**config.mk**
```make
export PLATFORM = ihp-sg13g2
export DESIGN_NAME = wt4_share_arb
export DESIGN_NICKNAME = d
export VERILOG_FILES = /design/src/rtl/wt4_share_arb.sv
export SDC_FILE = /design/constraint.sdc
export NUM_CORES = 1
export LEC_CHECK = 0
export BUFFER_PORTS_ARGS = -buffer_cell sg13g2_buf_2
export CAP_MARGIN = 30
export CORE_MARGIN = 22
export CORE_UTILIZATION = 58
export CTS_BUF_LIST = sg13g2_buf_16
export DETAILED_ROUTE_END_ITERATION = 8
export PLACE_DENSITY = 0.87
export SETUP_SLACK_MARGIN = 0.02
export SYNTH_ARGS = -nofsm -noshare
export SYNTH_HDL_FRONTEND = slang
export SYNTH_SLANG_ARGS = --single-unit
```
**constraint.sdc**
```tcl
create_clock -name CLK -period 2.8 [get_ports CLK]
set_input_delay 0.42 -clock CLK [delete_from_list [all_inputs] [get_ports CLK]]
set_output_delay 0.42 -clock CLK [all_outputs]
set_load 0.01 [all_outputs]
```
**src/rtl/wt4_share_arb.sv**
```systemverilog
// Shares one 4-operand, 4-bit carry-save reduction tree between N_REQ requesters.
// Round-robin grant, a 3:2 compression stage and a final carry-propagate add stage.
module wt4_share_arb #(
   parameter int N_REQ      = 3,
   parameter bit SIGNED_OPS = 1'b1
) (
   input  logic                CLK,
   input  logic                RESET_N,
   input  logic [N_REQ-1:0]    REQ,
   input  logic [16*N_REQ-1:0] OPS,
   output logic [N_REQ-1:0]    GNT,
   output logic                RESULT_VALID,
   output logic [5:0]          RESULT,
   output logic [1:0]          RESULT_ID,
   input  logic                RESULT_READY
);

   // Result handshake: a transfer happens on a rising edge where RESULT_VALID and
   // RESULT_READY are both high; while VALID is high and READY low, RESULT and
   // RESULT_ID hold and the pipeline behind them stalls.

   logic [1:0]  ptr;
   logic        s1_valid;
   logic [5:0]  s1_sum;
   logic [5:0]  s1_carry;
   logic [5:0]  s1_op3;
   logic [1:0]  s1_id;

   logic        adv1;
   logic        adv2;
   logic        gnt_any;
   logic        grant;
   logic [1:0]  gnt_idx;
   logic [2:0]  cand;
   logic [15:0] sel_ops;
   logic [5:0]  e0, e1, e2, e3;

   function automatic logic [5:0] ext4(input logic [3:0] v);
      return SIGNED_OPS ? {{2{v[3]}}, v} : {2'b00, v};
   endfunction

   always_comb begin
      adv2    = !RESULT_VALID || RESULT_READY;
      adv1    = !s1_valid || adv2;
      gnt_any = 1'b0;
      gnt_idx = '0;
      cand    = '0;
      // Search upward from the pointer, wrapping at N_REQ.
      for (int k = 0; k < N_REQ; k++) begin
         cand = 3'(ptr) + 3'(k);
         if (cand >= 3'(N_REQ)) cand = cand - 3'(N_REQ);
         if (!gnt_any && REQ[cand[1:0]]) begin
            gnt_any = 1'b1;
            gnt_idx = cand[1:0];
         end
      end
      grant = RESET_N && adv1 && gnt_any;
      GNT   = '0;
      if (grant) GNT[gnt_idx] = 1'b1;
      sel_ops = OPS[{gnt_idx, 4'b0000} +: 16];
      e0 = ext4(sel_ops[3:0]);
      e1 = ext4(sel_ops[7:4]);
      e2 = ext4(sel_ops[11:8]);
      e3 = ext4(sel_ops[15:12]);
   end

   always_ff @(posedge CLK) begin
      if (!RESET_N) begin
         ptr      <= '0;
         s1_valid <= 1'b0;
         s1_sum   <= '0;
         s1_carry <= '0;
         s1_op3   <= '0;
         s1_id    <= '0;
      end else begin
         if (adv1) begin
            s1_valid <= grant;
            s1_sum   <= e0 ^ e1 ^ e2;
            s1_carry <= ((e0 & e1) | (e0 & e2) | (e1 & e2)) << 1;
            s1_op3   <= e3;
            s1_id    <= gnt_idx;
         end
         if (grant) ptr <= (gnt_idx == 2'(N_REQ - 1)) ? 2'd0 : gnt_idx + 2'd1;
      end
   end

   // Sign/zero extension to 6 bits makes the modulo-64 sum exact; no overflow.
   always_ff @(posedge CLK) begin
      if (!RESET_N) begin
         RESULT_VALID <= 1'b0;
         RESULT       <= '0;
         RESULT_ID    <= '0;
      end else if (adv2) begin
         RESULT_VALID <= s1_valid;
         RESULT       <= s1_sum + s1_carry + s1_op3;
         RESULT_ID    <= s1_id;
      end
   end

endmodule

```
==> impl_metrics.py, run 1 <==
metrics = {
    "timing": {
        "worst-slew-pin-transition_ns": 0.348,
        "number_of_max_fanout_violations_in_the_final_report": 0,
        "period_needed_ns": 1.81,
        "maxSlewHeadroom_pct": 86.1,
        "hold_viol": 0,
        "grt_setup_unrepaired": "no",
        "final_setup_fails": 0,
        "fin_worst_skew_ns": 0.00121,
        "finalSetupTns_ns": 0,
        "final_min_period_over_clock_period_pct": 64.5,
        "worst_hold_slack_across_all_endpoints_ns": 0.301,
        "max_freq_mhz": 553,
        "report.final.slew_viol_count": 0,
    },
    "synth": {
        "post_synth_xor_area_fraction_pct": 8.18,
        "synth_seq_area_share_pct": 34.2,
        "synthSimpleGateAreaFrac_pct": 29.5,
        "post_synth_inst_count": 281,
        "syn_area_mm2": 0.00372,
        "synth_comb_area_leader": "simple AND/OR/NAND/NOR gates",
        "synth_top_flop_cell": "dfrbpq_1",
        "synth-compound-area-share_pct": 17.5,
        "avgSynthCellArea_um2": 13.3,
        "synthesis.yosys.warnings": 1,
        "synth.ff_latch_count": 26,
        "yosys.cell_types.count": 34,
        "synth.area.mux_share_pct": 3.90,
    },
    "die": {
        "tapcell.inserted": 0,
        "dieWidth_um": 124,
        "die_area_mm2": 0.0154,
        "pin_count": 66,
        "die_height_um": 124,
        "initial_core_util_pct": 58.9,
        "core_region_area_mm2": 0.00633,
        "core.rowCount": 21,
    },
    "critical_path": {
        "critical_path.cell_chain": "buf_2 > nor2b_1 > o21ai_1 > nand2_2 > buf_1 > nor2_1 > buf_2",
        "worstSetupStartpointType": "input port",
        "worst_path_largest_cell_delay_ns": 0.28,
        "reg2reg_from": "ptr[1]",
        "r2r_setup_slack_ns": 1.22,
        "critical_path_required_ns": 2.38,
        "cp_common_cell": "buf_2",
        "path_class": "input port to primary output",
        "max_fo_critical_path": 7,
        "reg2reg_depth": 8,
        "worst_path_dominant_cell_family": "simple AND/OR/NAND/NOR gates",
        "critPathCapture": "GNT[1]",
        "crit_start": "REQ[2]",
        "cpMaxStageDelayCell": "o21ai_1",
        "timing.rr.end": "s1_sum[0]",
        "cp_num_cells": 7,
        "timing.critical_path.buf_inv": 3,
        "kind_of_end_point_of_the_critical_path": "primary output",
        "crit_arrival_ns": 1.39,
    },
    "hold_path": {
        "worst_hold_path_type": "flop to flop",
    },
    "cts": {
        "clock_path_buffers": 2,
        "cts_tree": "built",
        "clock_tree.root_cell": "buf_16",
        "numClockSinks": 26,
        "cts_inserted_buffers": 5,
        "cts.htree.levels": 2,
        "worst_setup_hold_path_clk_slew_ns": 0.02,
        "clk-insertion-delay-late_ns": 0.13,
        "cts_resized": 0,
        "cts_setup_buffers": 0,
        "holdBufCountCts": 0,
    },
    "status": {
        "status": "completed",
    },
    "detailed_routing": {
        "routedLengthmetal2_um": 5390,
        "route.antenna.remaining_nets": 0,
        "route.vias.total": 2141,
        "drt-pass1-iter-count": 4,
        "finalWirelength_um": 8620,
        "post-route-drc-count": 0,
        "dr_wl_metal4_um": 209,
        "post_drt_wl_per_cell_um": 22.6,
        "route.detailed.vias_per_inst": 5.60,
        "wl_metal3_um": 2990,
        "detailedRoute.firstIterationViolations": 108,
    },
    "pwr": {
        "power.share.sequential_pct": 47.6,
        "switching_share_pct": 23.2,
        "power_frac_clock_pct": 29.3,
        "power.density_mw_per_mm2": 271,
        "p_int_uw": 975,
        "leakage_uw": 0.129,
        "comb_power_share_pct": 23.1,
        "totalPowerFinal_uw": 1270,
        "vdd_ir_drop_max_mv": 1.48,
        "switching_power_uw": 295,
    },
    "layout": {
        "antenna_cell_count": 0,
        "syn2layout_area_growth_pct": 26.0,
        "fin_util_pct": 74.2,
        "drive_above_1_share_pct": 19.6,
        "mostFrequentLayoutCell": "buf_2",
        "layout_common_cells": "buf_2, nor2_1, o21ai_1",
        "finalNetCount": 436,
        "num-fill-cells": 322,
    },
    "global_route": {
        "largest_net_degree_at_the_start_of_global_routing": 9,
        "grt_first_pass_wirelength_um": 13500,
        "grt_remaining_overflow": 0,
        "grt_pass1_vias": 2134,
        "track_usage_pct": 7.71,
        "grt_antenna_before_repair": 0,
    },
    "placement": {
        "placer_congestion": 0.555,
        "buffer_ports.inserted": 65,
        "hpwlAfterDp_um": 7250,
    },
    "job": {
        "drv.max_cap_violation_count": 0,
    },
}
-- cells in the mapped netlist, types with 2 or more instances --
cell type / instances / area, um2
xor2_1: 9 / 131
o21ai_1: 38 / 345
xnor2_1: 12 / 174
nand2b_1: 7 / 63.5
nand3b_1: 6 / 76.2
nor2_1: 45 / 327
mux2_1: 8 / 145
nor3_1: 9 / 81.6
or4_1: 3 / 43.5
and2_1: 4 / 36.3
buf_1: 7 / 50.8
a21oi_1: 28 / 254
nor2b_1: 10 / 90.7
buf_4: 2 / 29.0
inv_1: 16 / 87.1
nand2_1: 21 / 152
dfrbpq_1: 26 / 1270
nand3_1: 10 / 90.7
nor4_1: 5 / 54.4
-- per-layer routing --
layer   part of all wire, %  global-route usage (%)  vias to the layer above
Metal4                  2.4                       0                       10
Metal3                   35                    9.64                       64
Metal1                    -                       -                     1146
Metal5                 0.22                       0                        -
Metal2                   63                    23.0                      921
-- flip-flops by register name, summed over array words and instances, names as in the netlist --
signal        count
RESULT            6
s1_id             2
s1_valid          1
s1_sum            4
RESULT_VALID      1
RESULT_ID         2
s1_op3            4
ptr               2
s1_carry          4
-- cell type report --
type | count | area, um2 | share of cell area, %
clock buffer | 5 | 227 | 4.83
clock inverter | 2 | 10.9 | 0.232
inverter | 16 | 87.1 | 1.86
multi-input combinational | 226 | 2200 | 46.9
sequential | 26 | 1270 | 27.1
tie | 26 | 189 | 4.02
timing repair buffer | 81 | 706 | 15.0
-- power groups by stage --
stage	clock [uW]	combinational, uW	sequential [uW]
global placement	0	277	605
CTS	375	293	605
global route	386	328	610
finish	372	293	604
detailed placement	0	290	607
floorplan	0	203	604
-- stage by stage --
| step | instances | worst slack (ns) | instance area [um2] |
|---|---|---|---|
| 6_report | 382 | 0.993 | 4690 |
| 4_1_cts | 382 | 1.00 | 4690 |
| 3_5_place_dp | 375 | 1.01 | 4450 |
| 3_3_place_gp | 375 | 1.03 | 4450 |
| 2_1_floorplan | 306 | 1.28 | 3910 |
| 5_1_grt | 382 | 0.875 | 4690 |
-- worst min path at each step --
stage	from	end	slack (ns)	depth (start not counted)
2_1_floorplan	s1_id[0]	RESULT_ID[0]	0.28	2
3_3_place_gp	RESULT[4]	RESULT[4]	0.28	2
3_5_place_dp	RESULT_ID[0]	RESULT_ID[0]	0.29	2
4_1_cts	RESULT_ID[0]	RESULT_ID[0]	0.30	2
5_1_grt	RESULT[5]	RESULT[5]	0.32	2
6_report	RESULT_ID[0]	RESULT_ID[0]	0.30	2
-- cell families (layout without fill, tap and decap cells) --
| kind of cell | count (synthesis) | count (layout) |
|---|---|---|
| and+or+nand+nor | 127 | 127 |
| AOI/OAI and AO/OA | 70 | 70 |
| buffers and inverters | 28 | 104 |
| DFF | 26 | 26 |
| xor gates and xnor gates | 21 | 21 |
| muxes | 8 | 8 |
| other | 1 | 26 |
-- tightest hold or removal path, delay by kind of cell, from the launching register on --
kind | cells | cell delay, ns
AND/OR/NAND/NOR | 1 | 0.04
AO/OA/AOI/OAI | 1 | 0.05
flip-flops | 1 | 0.17
Note: power is estimated with default switching activity, not from simulation.
==> run 2, diff against run 1 <==
- CORE_ASPECT_RATIO: not set -> 1.75
- CORE_UTILIZATION: 58 -> 54
- PLACE_DENSITY: 0.87 -> 0.82
- clock period: 2.8 -> 1.8 ns (I/O delays scaled with it)
==> run 2 against run 1 <==
First-iteration DRC count down 14%; global-route usage down 0.44 points; clock power up 54%; largest cell class unchanged; setup slack worse by 0.83 ns.
==> impl_metrics.py, run 2 (synthesis results as in run 1) <==
metrics = {
    "cts": {
        "clock_path_buffers": 2,
        "cts.htree.levels": 2,
        "cts_inserted_buffers": 5,
        "worst_setup_hold_path_clk_slew_ns": 0.02,
        "cts_tree": "built",
        "clock_tree.root_cell": "buf_16",
        "holdBufCountCts": 0,
        "clk-insertion-delay-late_ns": 0.14,
        "cts_setup_buffers": 0,
        "numClockSinks": 26,
        "cts_resized": 0,
    },
    "hold_path": {
        "worst_hold_path_type": "flop to flop",
        "min_from": "RESULT[4]",
        "min_delay_endpoint": "RESULT[4]",
        "holdPathStages": 2,
    },
    "layout": {
        "drive_above_1_share_pct": 19.7,
        "mostFrequentLayoutCell": "buf_2",
        "fin_util_pct": 71.5,
        "syn2layout_area_growth_pct": 26.8,
        "finalNetCount": 440,
        "largest_reg_flops": 6,
        "registers.top_by_ff_count": "RESULT",
        "antenna_cell_count": 0,
        "layout_common_cells": "buf_2, nor2_1, o21ai_1",
    },
    "detailed_routing": {
        "route.vias.total": 2102,
        "drt-pass1-iter-count": 4,
        "finalWirelength_um": 8230,
        "route.antenna.remaining_nets": 0,
        "post_drt_wl_per_cell_um": 21.3,
        "detailedRoute.firstIterationViolations": 93,
        "route.detailed.vias_per_inst": 5.45,
        "post-route-drc-count": 0,
    },
    "timing": {
        "report.final.slew_viol_count": 0,
        "worst-slew-pin-transition_ns": 0.278,
        "hold_viol": 0,
        "max_freq_mhz": 611,
        "final_setup_fails": 0,
        "fin_worst_skew_ns": 0.00164,
        "maxSlewHeadroom_pct": 88.9,
        "final_min_period_over_clock_period_pct": 90.9,
        "finalSetupTns_ns": 0,
        "number_of_max_fanout_violations_in_the_final_report": 0,
        "period_needed_ns": 1.64,
        "grt_setup_unrepaired": "no",
    },
    "critical_path": {
        "path_class": "flop to primary output",
        "worstSetupStartpointType": "flop",
        "crit_arrival_ns": 1.37,
        "reg2reg_from": "ptr[0]",
        "kind_of_end_point_of_the_critical_path": "primary output",
        "max_fo_critical_path": 7,
        "cpMaxStageDelayCell": "dfrbpq_1",
        "worst_path_largest_cell_delay_ns": 0.22,
        "critical_path.cell_chain": "buf_1 > nor2b_1 > o21ai_1 > buf_1 > nand2_2 > buf_1 > nor2_1 > buf_2",
        "cp_common_cell": "buf_1",
        "timing.rr.end": "s1_sum[0]",
        "critical_path_required_ns": 1.53,
        "reg2reg_depth": 9,
        "r2r_setup_slack_ns": 0.32,
    },
    "placement": {
        "placer_congestion": 0.587,
        "buffer_ports.inserted": 65,
        "hpwlAfterDp_um": 6950,
    },
    "die": {
        "core.rowCount": 28,
        "die_area_mm2": 0.0164,
        "initial_core_util_pct": 56.4,
        "tapcell.inserted": 0,
        "core_region_area_mm2": 0.00660,
        "die_height_um": 154,
        "pin_count": 66,
        "dieWidth_um": 107,
    },
    "pwr": {
        "comb_power_share_pct": 22.6,
        "power.density_mw_per_mm2": 413,
        "switching_power_uw": 434,
        "p_int_uw": 1520,
        "vdd_ir_drop_max_mv": 3.81,
        "switching_share_pct": 22.2,
        "leakage_uw": 0.140,
        "power_frac_clock_pct": 29.4,
        "power.share.sequential_pct": 48.0,
    },
    "global_route": {
        "grt_antenna_before_repair": 0,
        "grt_first_pass_wirelength_um": 12800,
        "track_usage_pct": 7.27,
        "largest_net_degree_at_the_start_of_global_routing": 9,
        "grt_remaining_overflow": 0,
        "grt_pass1_vias": 2067,
    },
    "status": {
        "status": "completed",
    },
    "job": {
        "drv.max_cap_violation_count": 0,
    },
}
-- run 2: cell count changes in the layout (fill, tap and decap cells not counted) --
cell   delta
buf_1     +3
buf_2     +1
-- run 2: how the worst max path moves through the flow --
stage | from | endpoint | slack (ns)
6_report | ptr[0] | GNT[1] | 0.16
3_5_place_dp | REQ[2] | s1_sum[4] | 0.23
5_1_grt | ptr[0] | GNT[1] | 0.03
4_1_cts | ptr[0] | GNT[1] | 0.15
3_3_place_gp | REQ[2] | s1_sum[4] | 0.30
2_1_floorplan | REQ[2] | s1_sum[0] | 0.51
-- run 2: stage by stage --
stage,setup slack (ns),instances,instance area (um2),hold slack [ns],power [uW]
after floorplan,0.510,306,3910,0.277,1260
after global placement,0.297,379,4490,0.281,1370
after detailed placement,0.234,379,4490,0.289,1380
after CTS,0.149,386,4720,0.296,1960
after global routing,0.0269,386,4720,0.313,2040
final,0.163,386,4720,0.290,1950
-- run 2: final cells by class --
cell class | count | area (um2)
Multi-Input combinational cell | 226 | 2200
Fill cell | 358 | 1880
Sequential cell | 26 | 1270
Timing Repair Buffer | 85 | 737
Clock buffer | 5 | 227
Tie cell | 26 | 189
Inverter | 16 | 87.1
Clock inverter | 2 | 10.9
-- run 2: power groups by stage --
stage / combinational (uW) / clock (uW) / sequential (uW)
after floorplan: 316 / 0 / 940
after global placement: 429 / 0 / 940
after detailed placement: 439 / 0 / 943
after CTS: 442 / 583 / 938
after global routing: 494 / 598 / 947
final: 441 / 574 / 937
-- run 2: layer usage --
metal	up-vias	wire length, um	track usage (%)	part of all wire, %
Metal1	1154	-	-	-
Metal2	887	4650	19.6	57
Metal3	61	3130	9.73	38
Metal4	0	449	1.06	5.5
Metal5	-	0	0	0
-- run 2: critical path, delay by kind of cell (launching register included) --
family / cells / cell delay (ns)
AND/OR/NAND/NOR: 3 / 0.35
flip-flops: 1 / 0.22
AO/OA/AOI/OAI: 1 / 0.08
buffers and inverters: 4 / 0.57
